$ cat src/rtl/arp_data_tx_if.sv
// Byte-stream handshake between the ARP payload transmitter and the frame builder.
// The master drives the byte, valid and last flags. The slave returns ready.
interface arp_data_tx_if;
  logic [7:0] data_out;
  logic       data_valid;
  logic       data_ready;
  logic       data_last;

  modport master (
    output data_out,
    output data_valid,
    output data_last,
    input  data_ready
  );

  modport slave (
    input  data_out,
    input  data_valid,
    input  data_last,
    output data_ready
  );
endinterface

$ cat src/rtl/arp_data_tx.sv
// ARP payload transmitter. On a start strobe it latches the fields, then streams the
// 28-byte ARP payload and PAD_LEN zero bytes, MSB byte first, over a valid/ready handshake.
module arp_data_tx #(
  parameter int unsigned PAD_LEN = 18
) (
  input  logic          aclk,
  input  logic          areset,
  input  logic          arp_tx_start,
  input  logic          arp_oper,
  input  logic [47:0]   mac_s_addr,
  input  logic [31:0]   ip_s_addr,
  input  logic [47:0]   mac_d_addr,
  input  logic [31:0]   ip_d_addr,
  arp_data_tx_if.master tx,
  output logic          arp_tx_busy,
  output logic          arp_tx_done
);

  typedef enum logic [2:0] {
    StIdle,
    StHeader,
    StMacSource,
    StIpSource,
    StMacDestination,
    StIpDestination,
    StPad
  } state_e;

  localparam logic [5:0] PadLast    = 6'(PAD_LEN == 0 ? 0 : PAD_LEN - 1);
  localparam state_e     FinalState = (PAD_LEN == 0) ? StIpDestination : StPad;

  state_e         state_q, state_d, state_next;
  logic [5:0]     cnt_q, cnt_d, cnt_max;
  logic [223:0]   frame_q, frame_d;
  logic           done_q, done_d;
  logic           valid, xfer, state_end;

  // The whole payload is captured at start and shifted out one byte per transfer.
  // Zeros shift in behind it, so the pad bytes and the idle output are zero.
  assign valid     = (state_q != StIdle);
  assign xfer      = valid && tx.data_ready;
  assign state_end = valid && (cnt_q == cnt_max);

  always_comb begin
    cnt_max    = 6'd0;
    state_next = StIdle;
    case (state_q)
      StHeader:         begin cnt_max = 6'd7; state_next = StMacSource;      end
      StMacSource:      begin cnt_max = 6'd5; state_next = StIpSource;       end
      StIpSource:       begin cnt_max = 6'd3; state_next = StMacDestination; end
      StMacDestination: begin cnt_max = 6'd5; state_next = StIpDestination;  end
      StIpDestination:  begin
        cnt_max    = 6'd3;
        state_next = (PAD_LEN == 0) ? StIdle : StPad;
      end
      StPad:            begin cnt_max = PadLast; state_next = StIdle;        end
      default:          begin cnt_max = 6'd0; state_next = StIdle;           end
    endcase
  end

  always_comb begin
    state_d = state_q;
    cnt_d   = cnt_q;
    frame_d = frame_q;
    done_d  = 1'b0;
    if (state_q == StIdle) begin
      if (arp_tx_start) begin
        state_d = StHeader;
        cnt_d   = 6'd0;
        frame_d = {16'h0001, 16'h0800, 8'h06, 8'h04, 14'h0000, arp_oper, ~arp_oper,
                   mac_s_addr, ip_s_addr, (arp_oper ? mac_d_addr : 48'h0), ip_d_addr};
      end
    end else if (xfer) begin
      frame_d = {frame_q[215:0], 8'h00};
      if (state_end) begin
        cnt_d   = 6'd0;
        state_d = state_next;
        done_d  = (state_q == FinalState);
      end else begin
        cnt_d = cnt_q + 6'd1;
      end
    end
  end

  always_ff @(posedge aclk) begin
    if (areset) begin
      state_q <= StIdle;
      cnt_q   <= 6'd0;
      frame_q <= '0;
      done_q  <= 1'b0;
    end else begin
      state_q <= state_d;
      cnt_q   <= cnt_d;
      frame_q <= frame_d;
      done_q  <= done_d;
    end
  end

  assign tx.data_out   = frame_q[223:216];
  assign tx.data_valid = valid;
  assign tx.data_last  = state_end && (state_q == FinalState);
  assign arp_tx_busy   = valid;
  assign arp_tx_done   = done_q;

endmodule

$ cat src/flat_wrapper.sv
// flat-port wrapper written by rule: the top's interface ports become plain ports
module arp_data_tx_flat 
#(
  parameter int unsigned PAD_LEN = 18
)
  (aclk, areset, arp_tx_start, arp_oper, mac_s_addr, ip_s_addr, mac_d_addr, ip_d_addr, arp_tx_busy, arp_tx_done, tx_data_out, tx_data_valid, tx_data_last, tx_data_ready);
  arp_data_tx_if tx_i ();
  input  logic aclk;
  input  logic areset;
  input  logic arp_tx_start;
  input  logic arp_oper;
  input  logic [47:0] mac_s_addr;
  input  logic [31:0] ip_s_addr;
  input  logic [47:0] mac_d_addr;
  input  logic [31:0] ip_d_addr;
  output logic arp_tx_busy;
  output logic arp_tx_done;
  output wire logic [$bits(tx_i.data_out)-1:0] tx_data_out;
  output wire logic [$bits(tx_i.data_valid)-1:0] tx_data_valid;
  output wire logic [$bits(tx_i.data_last)-1:0] tx_data_last;
  input wire logic [$bits(tx_i.data_ready)-1:0] tx_data_ready;
  assign tx_data_out = tx_i.data_out;
  assign tx_data_valid = tx_i.data_valid;
  assign tx_data_last = tx_i.data_last;
  assign tx_i.data_ready = tx_data_ready;
  arp_data_tx #(.PAD_LEN(PAD_LEN)) u_core (.aclk(aclk), .areset(areset), .arp_tx_start(arp_tx_start), .arp_oper(arp_oper), .mac_s_addr(mac_s_addr), .ip_s_addr(ip_s_addr), .mac_d_addr(mac_d_addr), .ip_d_addr(ip_d_addr), .tx(tx_i), .arp_tx_busy(arp_tx_busy), .arp_tx_done(arp_tx_done));
endmodule
$ cat config.mk
export PLATFORM = asap7
export DESIGN_NAME = arp_data_tx_flat
export DESIGN_NICKNAME = d
export VERILOG_FILES = /design/src/rtl/arp_data_tx_if.sv /design/src/rtl/arp_data_tx.sv /design/src/flat_wrapper.sv
export SDC_FILE = /design/constraint.sdc
export NUM_CORES = 1
export LEC_CHECK = 0
export ABC_AREA = 1
export BUFFER_PORTS_ARGS = -buffer_cell BUFx3_ASAP7_75t_R
export CAP_MARGIN = 20
export CORE_MARGIN = 1
export CORE_UTILIZATION = 45
export CORNER = WC
export CTS_BUF_LIST = BUFx8_ASAP7_75t_R BUFx16f_ASAP7_75t_R
export DETAILED_ROUTE_END_ITERATION = 10
export GPL_TIMING_DRIVEN = 0
export PLACE_DENSITY = 0.65
export SETUP_SLACK_MARGIN = 40.0
export SLEW_MARGIN = 20
export SYNTH_ARGS = -nofsm -noshare
export SYNTH_HDL_FRONTEND = slang
export SYNTH_SLANG_ARGS = --single-unit
export TNS_END_PERCENT = 100
$ cat constraint.sdc
# times in ps, capacitances in fF
create_clock -name aclk -period 520 [get_ports aclk]
set_clock_uncertainty 10 [all_clocks]
set_input_delay 104 -clock aclk [delete_from_list [all_inputs] [get_ports aclk]]
set_output_delay 104 -clock aclk [all_outputs]
set_load 1 [all_outputs]
$ cat asap7_excerpts/config.mk
# Some lines of asap7/config.mk
# A value set with ?= is a default, which the design's own settings replace.
export DONT_USE_CELLS          = *x1p*_ASAP7* *xp*_ASAP7*
export DONT_USE_CELLS          += SDF* ICG*
export PLACE_DENSITY ?= 0.60
export MIN_ROUTING_LAYER       ?= M2
export MIN_CLK_ROUTING_LAYER   ?= M4
export MAX_ROUTING_LAYER       ?= M7
$ cat asap7_excerpts/tech.lef
# Some lines of asap7/lef/asap7_tech_1x_201209.lef
LAYER M1
  TYPE ROUTING ;
  DIRECTION VERTICAL ;
  PITCH 0.036 ;
  WIDTH 0.018 ;
END M1
LAYER M2
  TYPE ROUTING ;
  DIRECTION HORIZONTAL ;
  WIDTH 0.018 ;
  PITCH 0.045 0.036 ;
END M2
LAYER M3
  TYPE ROUTING ;
  DIRECTION VERTICAL ;
  PITCH 0.036 ;
  WIDTH 0.018 ;
END M3
LAYER M4
  TYPE ROUTING ;
  DIRECTION HORIZONTAL ;
  PITCH 0.048 ;
  WIDTH 0.024 ;
END M4
LAYER M5
  TYPE ROUTING ;
  DIRECTION VERTICAL ;
  PITCH 0.048 ;
  WIDTH 0.024 ;
END M5
LAYER M6
  TYPE ROUTING ;
  DIRECTION HORIZONTAL ;
  PITCH 0.064 ;
  WIDTH 0.032 ;
END M6
LAYER M7
  TYPE ROUTING ;
  DIRECTION VERTICAL ;
  PITCH 0.064 ;
  WIDTH 0.032 ;
  TYPE ROUTING ;
  DIRECTION VERTICAL ;
END M7
# Some lines of asap7/lef/asap7sc7p5t_28_R_1x_220121a.lef
SITE asap7sc7p5t
  CLASS CORE ;
  SIZE 0.054 BY 0.270 ;
END asap7sc7p5t
$ cat asap7_excerpts/setRC.tcl
# Some lines of asap7/setRC.tcl
# Resistance in kohm and capacitance in fF, per um of wire. Final timing uses extracted values instead.
set_layer_rc -layer M2 -resistance 4.62311E-02 -capacitance 1.84542E-01
set_layer_rc -layer M3 -resistance 3.63251E-02 -capacitance 1.53955E-01
set_layer_rc -layer M4 -resistance 2.03083E-02 -capacitance 1.89434E-01
set_layer_rc -layer M5 -resistance 1.93005E-02 -capacitance 1.71593E-01
set_layer_rc -layer M6 -resistance 1.18619E-02 -capacitance 1.76146E-01
set_layer_rc -layer M7 -resistance 1.25311E-02 -capacitance 1.47030E-01
set_wire_rc -signal -resistance 3.23151E-02 -capacitance 1.73323E-01
set_wire_rc -clock -resistance 5.13971E-02 -capacitance 1.44549E-01
$ cat asap7_excerpts/cells.lib
/* Parts of the Liberty data used for synthesis and timing (excerpt, values as in the source).
   Cells: for some kinds of gate, the type with the most total area after synthesis (run 1). It also
   covers part of the worst setup path after layout (run 1). Some of that path's arcs have their
   delay table, in full. Further tables are examples, with their first few index points only. Units
   and nominal conditions, the same in each file, are given once. Other cells, attributes and tables
   are omitted. */
/* asap7/lib/NLDM/asap7sc7p5t_AO_RVT_SS_nldm_211120.lib.gz */
library (asap7sc7p5t_AO_RVT_SS_nldm_211120) {
  delay_model : table_lookup;
  capacitive_load_unit (1,ff);
  leakage_power_unit : "1pW";
  time_unit : "1ps";
  voltage_unit : "1V";
  input_threshold_pct_fall : 50;
  input_threshold_pct_rise : 50;
  nom_temperature : 100;
  nom_voltage : 0.63;
  output_threshold_pct_fall : 50;
  output_threshold_pct_rise : 50;
  slew_lower_threshold_pct_fall : 10;
  slew_lower_threshold_pct_rise : 10;
  slew_upper_threshold_pct_fall : 90;
  slew_upper_threshold_pct_rise : 90;
  operating_conditions (PVT_0P63V_100C) {
    process : 1;
    temperature : 100;
    voltage : 0.63;
  }
  cell (AO21x1_ASAP7_75t_R) {
    area : 0.08748;
    leakage_power () {
      value : 1595.57;
    }
    pin (Y) {
      direction : output;
      function : "(A1 * A2) + (B)";
    }
    pin (A1) {
      direction : input;
      capacitance : 0.514506;
    }
    pin (A2) {
      direction : input;
      capacitance : 0.528252;
    }
    pin (B) {
      direction : input;
      capacitance : 0.529141;
    }
  }
}
/* asap7/lib/NLDM/asap7sc7p5t_INVBUF_RVT_SS_nldm_220122.lib.gz */
library (asap7sc7p5t_INVBUF_RVT_SS_nldm_211120) {
  cell (BUFx2_ASAP7_75t_R) {
    area : 0.0729;
    leakage_power () {
      value : 1885.9;
    }
    pin (Y) {
      direction : output;
      function : "A";
    }
    pin (A) {
      direction : input;
      capacitance : 0.5065;
    }
  }
}
/* asap7/lib/NLDM/asap7sc7p5t_OA_RVT_SS_nldm_211120.lib.gz */
library (asap7sc7p5t_OA_RVT_SS_nldm_211120) {
  cell (OA21x2_ASAP7_75t_R) {
    area : 0.10206;
    leakage_power () {
      value : 2495.68;
    }
    pin (Y) {
      direction : output;
      function : "(A1 * B) + (A2 * B)";
    }
    pin (A1) {
      direction : input;
      capacitance : 0.513005;
    }
    pin (A2) {
      direction : input;
      capacitance : 0.542924;
    }
    pin (B) {
      direction : input;
      capacitance : 0.531608;
    }
  }
}
/* asap7/lib/NLDM/asap7sc7p5t_SEQ_RVT_SS_nldm_220123.lib */
library (asap7sc7p5t_SEQ_RVT_SS_nldm_220123) {
  power_lut_template (passive_power_template_7x1) {
    variable_1 : input_transition_time;
  }
  cell (DFFHQNx1_ASAP7_75t_R) {
    area : 0.2916;
    leakage_power () {
      value : 3148.24;
    }
    pin (QN) {
      direction : output;
      function : "IQN";
    }
    pin (CLK) {
      direction : input;
      capacitance : 0.446638;
      internal_power () {
        when : "(!D * !QN)";
        fall_power (passive_power_template_7x1) {
          index_1 ("5, 10, 20");
          values ( \
            "0.451302, 0.449199, 0.445102" \
          );
        }
      }
    }
    pin (D) {
      direction : input;
      capacitance : 0.524726;
    }
    ff (IQN,IQNN) {
      clocked_on : "CLK";
      next_state : "!D";
    }
  }
}
/* asap7/lib/NLDM/asap7sc7p5t_SIMPLE_RVT_SS_nldm_211120.lib.gz */
library (asap7sc7p5t_SIMPLE_RVT_SS_nldm_211120) {
  lu_table_template (delay_template_7x7_x1) {
    variable_1 : input_net_transition;
    variable_2 : total_output_net_capacitance;
  }
  cell (AND4x1_ASAP7_75t_R) {
    area : 0.10206;
    pin (Y) {
      direction : output;
      function : "(A * B * C * D)";
      timing () {
        related_pin : "A";
        timing_sense : positive_unate;
        timing_type : combinational;
        cell_rise (delay_template_7x7_x1) {
          index_1 ("5, 10, 20, 40, 80, 160, 320");
          index_2 ("0.72, 1.44, 2.88, 5.76, 11.52, 23.04, 46.08");
          values ( \
            "39.1827, 45.6972, 56.7521, 76.3019, 113.617, 187.394, 334.621", \
            "40.2212, 46.7125, 57.6849, 77.281, 114.573, 188.429, 335.688", \
            "42.5681, 49.0651, 60.0527, 79.6205, 116.932, 190.724, 337.971", \
            "48.3751, 54.798, 65.6762, 85.3369, 122.654, 196.459, 343.713", \
            "58.105, 64.7437, 75.8849, 95.6346, 132.991, 206.779, 354.038", \
            "72.2912, 79.0489, 90.3428, 110.187, 148.354, 222.129, 369.276", \
            "93.3918, 100.515, 112.185, 132.275, 170.08, 244.746, 392.449" \
          );
        }
      }
    }
    pin (A) {
      direction : input;
      capacitance : 0.553061;
    }
    pin (B) {
      direction : input;
      capacitance : 0.510941;
    }
    pin (C) {
      direction : input;
      capacitance : 0.507309;
    }
    pin (D) {
      direction : input;
      capacitance : 0.526481;
    }
  }
  cell (NAND3x1_ASAP7_75t_R) {
    area : 0.16038;
    pin (Y) {
      direction : output;
      function : "(!A) + (!B) + (!C)";
      timing () {
        related_pin : "C";
        timing_sense : negative_unate;
        timing_type : combinational;
        cell_rise (delay_template_7x7_x1) {
          index_1 ("5, 10, 20, 40, 80, 160, 320");
          index_2 ("0.72, 1.44, 2.88, 5.76, 11.52, 23.04, 46.08");
          values ( \
            "20.6002, 25.4855, 35.0148, 53.7367, 90.8322, 164.727, 312.306", \
            "22.3286, 27.2082, 36.7622, 55.5866, 92.689, 166.535, 314.151", \
            "25.7117, 30.7018, 40.155, 58.9851, 96.0636, 169.894, 317.38", \
            "33.1053, 38.0944, 47.6489, 66.283, 103.368, 177.393, 324.697", \
            "45.269, 51.6593, 62.7538, 81.597, 118.848, 191.951, 339.475", \
            "62.1968, 71.0444, 86.0838, 110.443, 149.049, 222.959, 369.684", \
            "87.4786, 99.1038, 119.175, 151.965, 203.76, 284.816, 431.469" \
          );
        }
      }
    }
    pin (A) {
      direction : input;
      capacitance : 1.2053;
    }
    pin (B) {
      direction : input;
      capacitance : 1.17111;
    }
    pin (C) {
      direction : input;
      capacitance : 1.11928;
    }
  }
  cell (NOR2x1_ASAP7_75t_R) {
    area : 0.08748;
    leakage_power () {
      value : 1352.53;
    }
    pin (Y) {
      direction : output;
      function : "(!A * !B)";
    }
    pin (A) {
      direction : input;
      capacitance : 0.940205;
    }
    pin (B) {
      direction : input;
      capacitance : 0.955654;
    }
  }
}
; Word-level counts from Yosys, hierarchy flattened
; Index checks and enable logic that the tools add are counted.
; Widths: inputs -> output; s select.
[totals]
regBits = 234
in_bits = 165
word_cells = 42
[op_classes]
addsub = 1
eq_ne = 8
bitwise_logic = 3
reduce_logical = 12
mux = 14
[op_table]
columns = cell, n
row1 = $mux 224, 3
row2 = $mux 48, 1
row3 = $mux 6, 4
row4 = $pmux 5 s4, 1
row5 = $pmux 3 s5, 1
row6 = $mux 3, 4
row7 = $eq 3x3->1 const B, 3
row8 = $add 6x1->6 const B, 1
row9 = $eq 3x2->1 const B, 2
row10 = $eq 6x5->1, 1
row11 = $reduce_bool 2->1, 2
row12 = $reduce_or 2->1, 2
row13 = $reduce_or 4->1, 1
row14 = $eq 3x1->1 const B, 1
row15 = $logic_and 1x1->1, 3
row16 = $logic_not 3->1, 1
row17 = $not 1->1, 3
row18 = $reduce_and 3->1, 1
row19 = $reduce_bool 3->1, 1
row20 = $ne 2x2->1 const B, 1
row21 = $reduce_and 2->1, 1

; Depth between registers and ports, before layout
; Gate-level depths: netlist (run 1).
[logic_depth]
word_depth = 8
depth_mapped = 11

; Least setup slack after synthesis (run 1)
; No wires, ideal clock.
[synth_timing]
path_type = register -> output
from = register u_core.state_q[0]
to = output port tx_data_valid
t_required_ps = 406.0
path_stages_with_launch = 8
arrival_time_ps = 363.3
path_buffers = 4
path_slack_ps = 42.7
cell_sequence = DFFHQNx1 -> BUFx4f -> INVx2 -> NOR2x2 -> INVx2 -> BUFx3 -> BUFx2 -> BUFx2
[synth_between]
elab_chain_cells = 1
[synth_rtl]
columns = item, line
row1 = "start, declared", arp_data_tx.sv:32  ; state_e state_q, state_d, state_next;
row2 = "start signal, assigned", arp_data_tx.sv:87  ; state_q <= StIdle;
row3 = "start signal, assigned", arp_data_tx.sv:92  ; state_q <= state_d;
row4 = $reduce_bool 3->1, arp_data_tx.sv:40  ; assign valid = (state_q != StIdle);
row5 = "end, declared", flat_wrapper.sv:19  ; output wire logic [$bits(tx_i.data_valid)-1:0] tx_data_valid;
; No other way between the ends.

; Worst setup path in the final report (run 1)
[layout_timing]
from = register u_core.state_q[1]
to = output port tx_data_last
[layout_between]
elab_chain_cells = 6
[layout_rtl]
columns = item, line
row1 = $eq 3x2->1 or $eq 3x3->1 (tied branches), arp_data_tx.sv:47  ; case (state_q)
row2 = $reduce_or 2->1 (no source line), --
row3 = $pmux 5 s4, arp_data_tx.sv:47
row4 = $eq 6x5->1, arp_data_tx.sv:42  ; assign state_end = valid && (cnt_q == cnt_max);
row5 = $logic_and 1x1->1, arp_data_tx.sv:42
row6 = $logic_and 1x1->1 (*), arp_data_tx.sv:101  ; assign tx.data_last = state_end && (state_q == FinalState);
row7 = "end, declared", flat_wrapper.sv:20  ; output wire logic [$bits(tx_i.data_last)-1:0] tx_data_last;
; Mark *: on every way between the ends. The rest lies on a longest branch, timed or not.

; Use of the excerpt's cells after synthesis (run 1)
[synth_cells_by_type]
columns = cell_type, n, total_area_um2
row1 = DFFHQNx1, 234, 68.234
row2 = BUFx2, 254, 18.517
row3 = AO21x1, 160, 13.997
row4 = OA21x2, 116, 11.839
row5 = NOR2x1, 112, 9.798
row6 = NAND3x1, 7, 1.123
row7 = AND4x1, 1, 0.102
row8 = other types (20), 537, 47.560
row9 = total, 1421, 171.169

; Worst setup path after layout (run 1), arc by arc
; With extracted wires. A load is pins plus wire; the timer also models wire resistance, so a delay can differ from the table's value at that load.
[layout_launch]
path_type = register -> output
launch_clock_arrival_ps = 117.9
[layout_arcs]
columns = cell_type, pins, edges, wire_delay_in_ps, input_slew_ps, fanout, load_cap_fF, cell_delay_ps, out_arrival_ps
row1 = DFFHQNx1, CLK to QN, rise to fall, 0.0, 22.3, 1, 1.19, 80.5, 198.4
row2 = BUFx6f, A to Y, fall to fall, 0.1, 36.4, 4, 4.43, 36.0, 234.6
row3 = BUFx6f, A to Y, fall to fall, 0.5, 15.9, 3, 4.24, 28.8, 263.9
row4 = OAI21x1, A2 to Y, fall to rise, 0.2, 14.7, 3, 2.10, 26.3, 290.5
row5 = NAND2x1, A to Y, rise to fall, 0.1, 41.2, 1, 1.49, 22.8, 313.4
row6 = NAND3x1, C to Y, fall to rise, 0.2, 22.5, 1, 1.03, 28.8, 342.4
row7 = NAND2x1, B to Y, rise to fall, 0.1, 34.5, 2, 2.13, 24.7, 367.2
row8 = NOR2x1, A to Y, fall to rise, 0.1, 29.5, 2, 1.32, 24.5, 391.8
row9 = AND4x1, A to Y, rise to rise, 0.1, 27.5, 2, 1.69, 53.0, 444.9
row10 = BUFx3, A to Y, rise to rise, 0.3, 36.7, 1, 1.40, 32.6, 477.8
[layout_path_end]
arrival_time_ps = 478.0
t_required_ps = 406.0
path_slack_ps = -72.0

==> results.md, run 1 <==
* Outcome: complete, but fails checks
* Failing checks: setup timing
* F_max at 1690 MHz
* Netlist Area Pre-Place at 171 um2
* Longest Clk Path Bufs at 3
* CP top delay family: simple AND/OR/NAND/NOR gates
* Peak supply drop at 3.28 mV
* NumNets Final at around 1900
* Startpoint types: flip-flop
* RSZ-0062 raised after global routing: yes
* CP arrival at between 400 and 500 ps
* Row cnt at 71
* Clk slew on worst S/H paths at 22 ps
* Max stage delay on crit path at 81 ps
* Crit. End Element: output pin
* # fillers at 1945
* Setup_tns at -4164 ps
* Final hold vios at 0
* Slew margin rel. at 47.9%
* Post-synth cell types at 27
* Core area at 373 um2
* PortBufs at 175
* Area fraction of the dominant cell type after synthesis at 39.9%
* CP Max Fanout at 4
* Drt drc at 0
* Via count at 13000
* Average wire per cell in the routed design at 2.26 um
* Hold Path Cell Cnt at 3
* Final setup viols at 208
* Remaining antenna violation count at 0
* R2R depth at 16
* Global-route wire length before repair at 6060 um
* Critical path depth at 9
* TritonCTS clock tree: done
* Async S/R FF share, synth at 0%
* CTS Hold Bufs at 0
* Post-synthesis adder-cell area fraction at 0%
* Placed inst area at roughly 190 um2
* Initial Utilization at 45.9%
* Crit path time final at 592 ps
* Critical path class: reg -> out
* Die width at 21.5 um
* Hold crit path type: in -> reg
* DP Wirelength at 2930 um
* Max_cap viols at 0
* Compound-Gate Fraction of Synth Area at 27.6%
* CTS buffer count at 29
* Slew Viols, Final at 0
* Mean Syn Cell Area at 0.120 um2
* Final worst path period share at 114%
* Vias/cell at 6.91
* Crit-path slowest cell: DFFHQNx1
* First drt pass iteration count at 4
* Worst reg2reg setup slack at -38 ps
* Synth cell count leaders: BUFx2, DFFHQNx1, AO21x1
* Total track usage at a little over 10%
* Main combinational cell family by area after synthesis: compound AO/OA/AOI/OAI gates
* Clock latency on the worst-skew pair at between 100 and 150 ps
* Synth area leader: DFFHQNx1
* Pleak at 3.08 uW
* Root Driver: BUFx8
* Largest net degree at the start of global routing at 14
* Post-synthesis instance total at 1421
* RR Startpoint: u_core.state_q[1]
* Die height at 21.5 um
* Worst Path Buf+Inv at 3
* XOR/XNOR Fraction of Synth Area at 0.468%
* Critical Path, Cell by Cell: BUFx6f > BUFx6f > OAI21x1 > NAND2x1 > NAND3x1 > NAND2x1 > NOR2x1 > AND4x1 > BUFx3
* H-tree levels at 1
* Final instance area at 222 um2
* Share of cells above drive strength 1 at 48.0%
* Top_reg_cell synth: DFFHQNx1
* Seq cells post-synth at 234
* Diodes inserted at 0
* Final WS setup at -72.0 ps
* Sequential area share after synthesis at between 30% and 40%
* WL M4 at 463 um
* GP Congestion at 0.556
* M2 Routed Length at 1710 um
* Syn_nets at 1586
* CP Launch Point: u_core.state_q[1]
* IO Pins at between 150 and 200
* Syn-to-layout area delta at 29.8%
* Num Clock Sinks at 234
* GRT Residual Overflow at 0
* Count leader, synth: BUFx2
* Area contributors post-synth: DFFHQNx1, BUFx2, AO21x1
* M3 WL at 1940 um
* Worst-margin pin slew at 167 ps
* Drt total wl at ~4200 um
* PD cells at 11200 nW/um2
* Critical Path Sink: tx_data_last
* Die area at ~460 um2
* Yosys warning total at 1
* Simple-gate share of the synthesized area at 15.8%
* DRT iter0 DRCs at 296
* Worst path required time at 406 ps
* Vias in the first global route at 11700
* Worst r2r dst: u_core.frame_q[15]
[power breakdown]
part | switching, uW | leakage, uW | internal (uW)
registers | 82.9 | 0.637 | 670
clock network | 146 | 0.115 | 172
logic | 582 | 2.33 | 822
total | 812 | 3.08 | 1660
[how the worst min path moves through the flow]
stage                              startpoint                  end  slack (ps)
after floorplan           u_core.frame_q[161]  u_core.frame_q[161]          82
after global placement    u_core.frame_q[161]  u_core.frame_q[161]          89
after detailed placement  u_core.frame_q[161]  u_core.frame_q[161]          88
after CTS                        ip_d_addr[1]    u_core.frame_q[1]          32
after global routing             ip_d_addr[3]    u_core.frame_q[3]          27
final                            ip_d_addr[3]    u_core.frame_q[3]          35
[registers in the layout, indices dropped and copies added (netlist names)]
register / cells
u_core.arp_tx_done: 1
u_core.cnt_q: 6
u_core.frame_q: 224
u_core.state_q: 3
[cell usage in the layout (no fill, tap or decap), drive strengths merged]
cell type and instances:
AND2 9, AND3 51, AND4 1, AO21 160, AO22 1, AO32 65
AOI21 9, AOI211 1, BUF 587, DFFHQN 234, INV 158, NAND2 103
NAND3 7, NOR2 116, NOR3 5, OA21 116, OA211 98, OAI21 9
OR3 2, XOR2 5
[through the flow]
stage | utilization (%) | instances | total power (uW) | setup WS, ps | hold slack (ps)
finish | 59.6 | 1879 | 2480 | -72.0 | 35.2
global route | 59.6 | 1879 | 2560 | -93.8 | 26.8
CTS | 54.2 | 1807 | 2110 | -81.0 | 31.7
detailed placement | 51.2 | 1738 | 1720 | -56.9 | 88.3
global placement | 51.2 | 1738 | 1720 | -57.0 | 89.2
floorplan | - | 1421 | 1580 | 42.7 | 81.7
[worst reg2reg max path: stages, from the launching register on]
cell	delay [ps]
DFFHQNx1	81
BUFx6f	36
NAND2x2	24
NOR2x2	25
BUFx6f	32
BUFx6f	25
BUFx6f	26
NOR2x2	23
NOR2x2	29
BUFx6f	32
BUFx6f	27
BUFx6f	27
BUFx12f	30
BUFx12f	30
NAND2x1	14
OA211x2	41
BUFx2	26
[cells by family (layout without fill, tap and decap cells)]
family,count (synthesis),in the layout
buffers and inverters,429,745
XOR/XNOR,5,5
AO/OA/AOI/OAI,459,459
flip-flops,234,234
AND/OR/NAND/NOR,294,294
[layer usage]
| metal | vias to the layer above | global-route usage, % | share of wire, % |
|---|---|---|---|
| M1 | 5201 | - | - |
| M2 | 6937 | 24.7 | 40 |
| M3 | 713 | 19.6 | 46 |
| M4 | 124 | 3.61 | 11 |
| M5 | 0 | 2.32 | 3.1 |
| M6 | 0 | 0 | 0 |
| M7 | - | 0 | 0 |
[layout make-up]
cell class	instances	area [um2]	area share, %
Multi-Input combinational cell	758	75.6	34.0
Sequential cell	234	68.2	30.7
Timing Repair Buffer	267	30.7	13.8
Buffer	287	30.6	13.8
Inverter	142	6.39	2.88
Clock buffer	33	5.77	2.60
Tap cell	142	4.14	1.86
Clock inverter	16	0.714	0.322
[what timing repair did]
item                       in CTS  in global routing
setup buffers                  18                 40
pin swaps                      10                 92
hold endpoints to repair        0                  0
setup endpoints to repair     226                233
cloned                          2                 32
resized for setup              84                329
(Power assumes the default switching activity.)
==> inputs of run 2 (changes only) <==
PLACE_DENSITY = 0.68   (was 0.65)
clock period = 540 ps   (was 520 ps; I/O delays follow)
==> run 2 against run 1 <==
The flow still finishes with violations (setup timing). Wire length decreased by 3.1%. Register-to-register slack improved by 47 ps. Via count decreased by 0.42%. Flip-flop and latch count unchanged. Critical path depth increased by 1. Global-route usage about the same. Critical endpoint unchanged. Largest power group unchanged.
==> results.md, run 2 (same netlist as run 1, synthesis figures left out) <==
* Vias in the first global route at 11700
* Die width at ~22 um
* Via count at 12900
* IO Pins at 177
* Overall Power at 2310 uW
* Max_cap viols at 0
* Critical Path, Cell by Cell: BUFx6f > NAND2x2 > NOR2x2 > BUFx3 > OAI21x1 > NAND2x1 > INVx1 > NOR2x1 > AND4x1 > BUFx3
* Core area at 373 um2
* # fillers at roughly 2000
* Startpoint types: flip-flop
* NumNets Final at 1853
* Register area at 68.2 um2
* Worst path required time at 422 ps
* Setup_tns at -61.5 ps
* PD cells at 10600 nW/um2
* Placed Cells at 1738
* Die height at roughly 22 um
* Syn-to-layout area delta at 26.9%
* DP Wirelength at about 3000 um
* Max stage delay on crit path at 79 ps
* Critical path depth at 10
* Pleak at 2.93 uW
* Reg with most FFs: u_core.frame_q
* Initial Utilization at 45.9%
* R2R depth at 14
* Share of cells above drive strength 1 at 49.5%
* Area occupied by multi-input gates at between 70 and 80 um2
* CTS Hold Bufs at 0
* Slew Viols, Final at 0
* Average wire per cell in the routed design at 2.22 um
* F_max at 1680 MHz
* CP arrival at 479 ps
* Outcome: complete, but fails checks
* Placed inst area at 191 um2
* Max reg flops at 224
* Worst-margin pin slew at 160 ps
* Commonest non-fill, non-tap cell in the layout: BUFx3
* GP Congestion at 0.558
* Clock latency on the worst-skew pair at 120 ps
* Final instance area at 217 um2
* Slew margin rel. at 49.9%
* Hold Path Cell Cnt at 3
* Total track usage at 10.2%
* Drt total wl at 4110 um
* H-tree levels at 1
* Crit path time final at 597 ps
* Num Clock Sinks at ~230
* Final WS setup at -56.7 ps
* CP dominant cell by count: BUFx3
* DRT iter0 DRCs at between 200 and 250
* Crit. End Element: output pin
* Final hold vios at 0
* Final setup viols at 2
* CP Max Fanout at 6
* Worst Path Buf+Inv at 4
* Remaining antenna violation count at 0
* Hold crit path type: in -> reg
* Crit-path slowest cell: DFFHQNx1
* Final worst path period share at 111%
* CTS buffer count at 30
* PortBufs at 175
* Root Driver: BUFx8
* Clk slew on worst S/H paths at 21 ps
* Commonest non-fill, non-tap cells in the layout: BUFx3, DFFHQNx1, BUFx2, AO21x1, INVx1
* Vias/cell at ~7.0
* Diodes inserted at 0
* Critical path class: reg -> out
* Final Non-Filler Cells at 1850
* Global-route wire length before repair at 6070 um
* Die area at 462 um2
* First drt pass iteration count at 4
* Row cnt at 71
* Peak supply drop at about 3.4 mV
* RSZ-0062 raised after global routing: yes
* Largest net degree at the start of global routing at 15
* Drt drc at 0
* GRT Residual Overflow at 0
* Failing checks: setup timing
* CP top delay family: simple AND/OR/NAND/NOR gates
* TritonCTS clock tree: done
* Regs by FF count: u_core.frame_q x224, u_core.cnt_q x6, u_core.state_q x3
* Longest Clk Path Bufs at 3
[run 2: cell count changes in the layout (fill, tap and decap cells not counted), sizes merged]
cell  before  now
BUF      587  560
INV      158  156
[run 2: metrics by stage]
stage	util (%)	worst slack [ps]	hold slack, ps
floorplan	-	58.7	81.7
global placement	51.2	-42.6	89.3
detailed placement	51.2	-45.8	89.4
CTS	55.2	-68.4	35.2
global route	58.3	-79.2	32.2
finish	58.3	-56.7	39.9
[run 2: layer usage]
layer,global-route usage [%],routed length [um],up-vias
M1,-,-,5140
M2,24.5,1630,6904
M7,0,0,-
M3,20.2,1910,762
M4,3.07,455,115
M5,2.26,123,0
M6,0,0,0
[run 2: where the power goes]
part,switching (uW),internal (uW),leakage [uW]
Combinational,543,697,2.16
Sequential,90.7,645,0.637
Clock,143,189,0.132
[run 2: cell type report]
| class | instances | share of cell area, % |
|---|---|---|
| timing repair buffer | 235 | 11.0 |
| clock inverter | 14 | 0.309 |
| multi-input combinational | 758 | 35.8 |
| buffer | 287 | 13.5 |
| tap | 142 | 1.91 |
| sequential | 234 | 31.4 |
| inverter | 142 | 2.94 |
| clock buffer | 38 | 3.06 |
[run 2: worst reg2reg max path, delay by kind of cell (launching register included)]
kind	cells	stage delay (ps)
AND/OR/NAND/NOR	5	131
flip-flops	1	79
buffers and inverters	8	251
AO/OA/AOI/OAI	1	53
[run 2: what timing repair did]
action | 4_1_cts | 5_1_grt
pin swaps | 8 | 13
gates resized for setup | 131 | 206
setup endpoints to repair | 223 | 230
cloned | 3 | 12
setup buffers | 29 | 16
[run 2: final timing paths]
check	start	to	slack (ps)
hold / removal	ip_d_addr[5]	u_core.frame_q[5]	40
setup reg to reg	u_core.state_q[1]	u_core.frame_q[110]	10
setup / recovery	u_core.state_q[1]	tx_data_last	-57
hold reg to reg	u_core.frame_q[31]	u_core.frame_q[31]	91
==> inputs of run 3 (changes only) <==
RECOVER_POWER = 100   (was unset)
==> run 3 against run 2 <==
The flow still finishes with violations (setup timing). Cell area decreased by 0.10%. Sequential power is essentially flat. Register-to-register slack lost 22 ps. Setup slack improved by 0.25 ps. Via count decreased by 0.59%. Non-clock buffer count unchanged. Final cell count unchanged. Die area unchanged. Flip-flop and latch count unchanged. Wire length is essentially flat. Combinational power hardly changed. First-iteration DRC count up 5.8%. Critical path type unchanged. Critical endpoint unchanged. Highest routed layer unchanged.
==> results.md, run 3 (same netlist as run 1, synthesis figures left out) <==
* Outcome: complete, but fails checks
* Failing checks: setup timing
* PD cells at about 11000 nW/um2
* Slew margin rel. at 48.8%
* RSZ-0062 raised after global routing: yes
* Syn-to-layout area delta at 26.8%
* Longest Clk Path Bufs at 3
* DP Wirelength at 2930 um
* Commonest non-fill, non-tap cells in the layout: BUFx3, DFFHQNx1, BUFx2, AO21x1, INVx1
* Share of cells above drive strength 1 at approximately 49%
* Via count at between 10000 and 15000
* Worst-margin pin slew at roughly 160 ps
* Final Non-Filler Cells at between 1500 and 2000
* First drt pass iteration count at 4
* Regs by FF count: u_core.frame_q x224, u_core.cnt_q x6, u_core.state_q x3
* Diodes inserted at 0
* CTS buffer count at 30
* Flop pwr share at 31.9%
* Die area at 462 um2
* Remaining antenna violation count at 0
* NetSw at 776 uW
* Crit path time final at slightly below 600 ps
* Area occupied by multi-input gates at 77.8 um2
* Max reg flops at 224
* Commonest non-fill, non-tap cell in the layout: BUFx3
* Critical path class: reg -> out
* Reg with most FFs: u_core.frame_q
* Num Clock Sinks at 234
* Die width at approximately 22 um
* Final setup viols at 22
* Overall Power at 2310 uW
* Final worst path period share at 110%
* Core area at between 300 and 400 um2
* WHS at 40.2 ps
* Sw Share at 33.6%
* CP Max Fanout at 6
* Clock latency on the worst-skew pair at 119 ps
* Final hold vios at 0
* Initial Utilization at around 46%
* F_max at about 1700 MHz
* Max_cap viols at 0
* GRT Residual Overflow at 0
* Root Driver: BUFx8
* Global-route wire length before repair at 6070 um
* Crit. End Element: output pin
* IO Pins at 177
* Post-Place Setup Slack at -45.8 ps
* Final WS setup at -56.5 ps
* CP arrival at 478 ps
* TritonCTS clock tree: done
* # fillers at 1960
* DRT iter0 DRCs at roughly 260
* Clk slew on worst S/H paths at 21 ps
* H-tree levels at 1
* Average wire per cell in the routed design at 2.22 um
* Vias/cell at 6.94
* CTS Hold Bufs at 0
* Largest net degree at the start of global routing at 15
* NumNets Final at 1853
* Drt drc at 0
* Int Pwr at approximately 1500 uW
* Worst reg2reg setup slack at -13 ps
* GP Congestion at approximately 0.56
* Row cnt at 71
* Register area at around 70 um2
* Placed Cells at 1738
* Vias in the first global route at 11700
* Drt total wl at around 4100 um
* Pleak at 2.92 uW
* Worst path required time at 422 ps
* Slew Viols, Final at 0
* Total track usage at 10.2%
* Hold crit path type: in -> reg
* Startpoint types: flip-flop
* Clock Power Share at 14.4%
* Peak supply drop at 3.38 mV
* Proportion of power drawn by combinational gates at between 50% and 60%
* PortBufs at 175
* Die height at between 20 and 25 um
run 3: layout make-up:
class / instances / area share, %
multi-input combinational: 758 / 35.8
sequential: 234 / 31.4
buffer: 287 / 13.5
timing repair buffer: 235 / 11.0
clock buffer: 38 / 3.06
inverter: 142 / 2.94
tap: 142 / 1.91
clock inverter: 14 / 0.309
run 3: worst paths after layout:
path                      start                   to  cells after the start
max           u_core.state_q[1]         tx_data_last                     10
min                ip_d_addr[5]    u_core.frame_q[5]                      3
max reg2reg   u_core.state_q[1]  u_core.frame_q[106]                     14
min reg2reg  u_core.frame_q[31]   u_core.frame_q[31]                      2
run 3: power groups by stage:
stage / Sequential, uW / Clock (uW) / Combinational (uW)
finish: 737 / 332 / 1240
CTS: 725 / 335 / 1050
floorplan: 730 / 0 / 788
global placement: 738 / 0 / 913
detailed placement: 739 / 0 / 918
global route: 744 / 351 / 1290
run 3: stage by stage:
step                      instance area (um2)  setup TNS, ps  util (%)
after floorplan                           171              0         -
after global placement                    191          -88.0      51.2
after detailed placement                  191           -102      51.2
after CTS                                 206          -76.6      55.2
after global routing                      217           -911      58.2
final                                     217           -282      58.2
run 3: timing repair:
item | 4_1_cts | 5_1_grt
setup buffers | 29 | 16
pin swaps | 8 | 13
gates cloned | 3 | 12
resized for setup | 131 | 206
endpoints found under the setup margin | 223 | 230
run 3: routing by layer:
| layer | GRT usage, % | part of all wire [%] | routed length (um) |
|---|---|---|---|
| M7 | 0 | 0 | 0 |
| M2 | 24.5 | 39 | 1620 |
| M3 | 20.2 | 46 | 1910 |
| M4 | 3.07 | 11 | 463 |
| M5 | 2.26 | 3.0 | 124 |
| M6 | 0 | 0 | 0 |
run 3: worst max-delay path, stage by stage (launching register included):
cell and delay, ps:
DFFHQNx1 79, BUFx6f 34, NAND2x2 18, NOR2x2 27, BUFx3 34, OAI21x1 15, NAND2x1 24, INVx1 19
NOR2x1 20, AND4x1 54, BUFx3 33
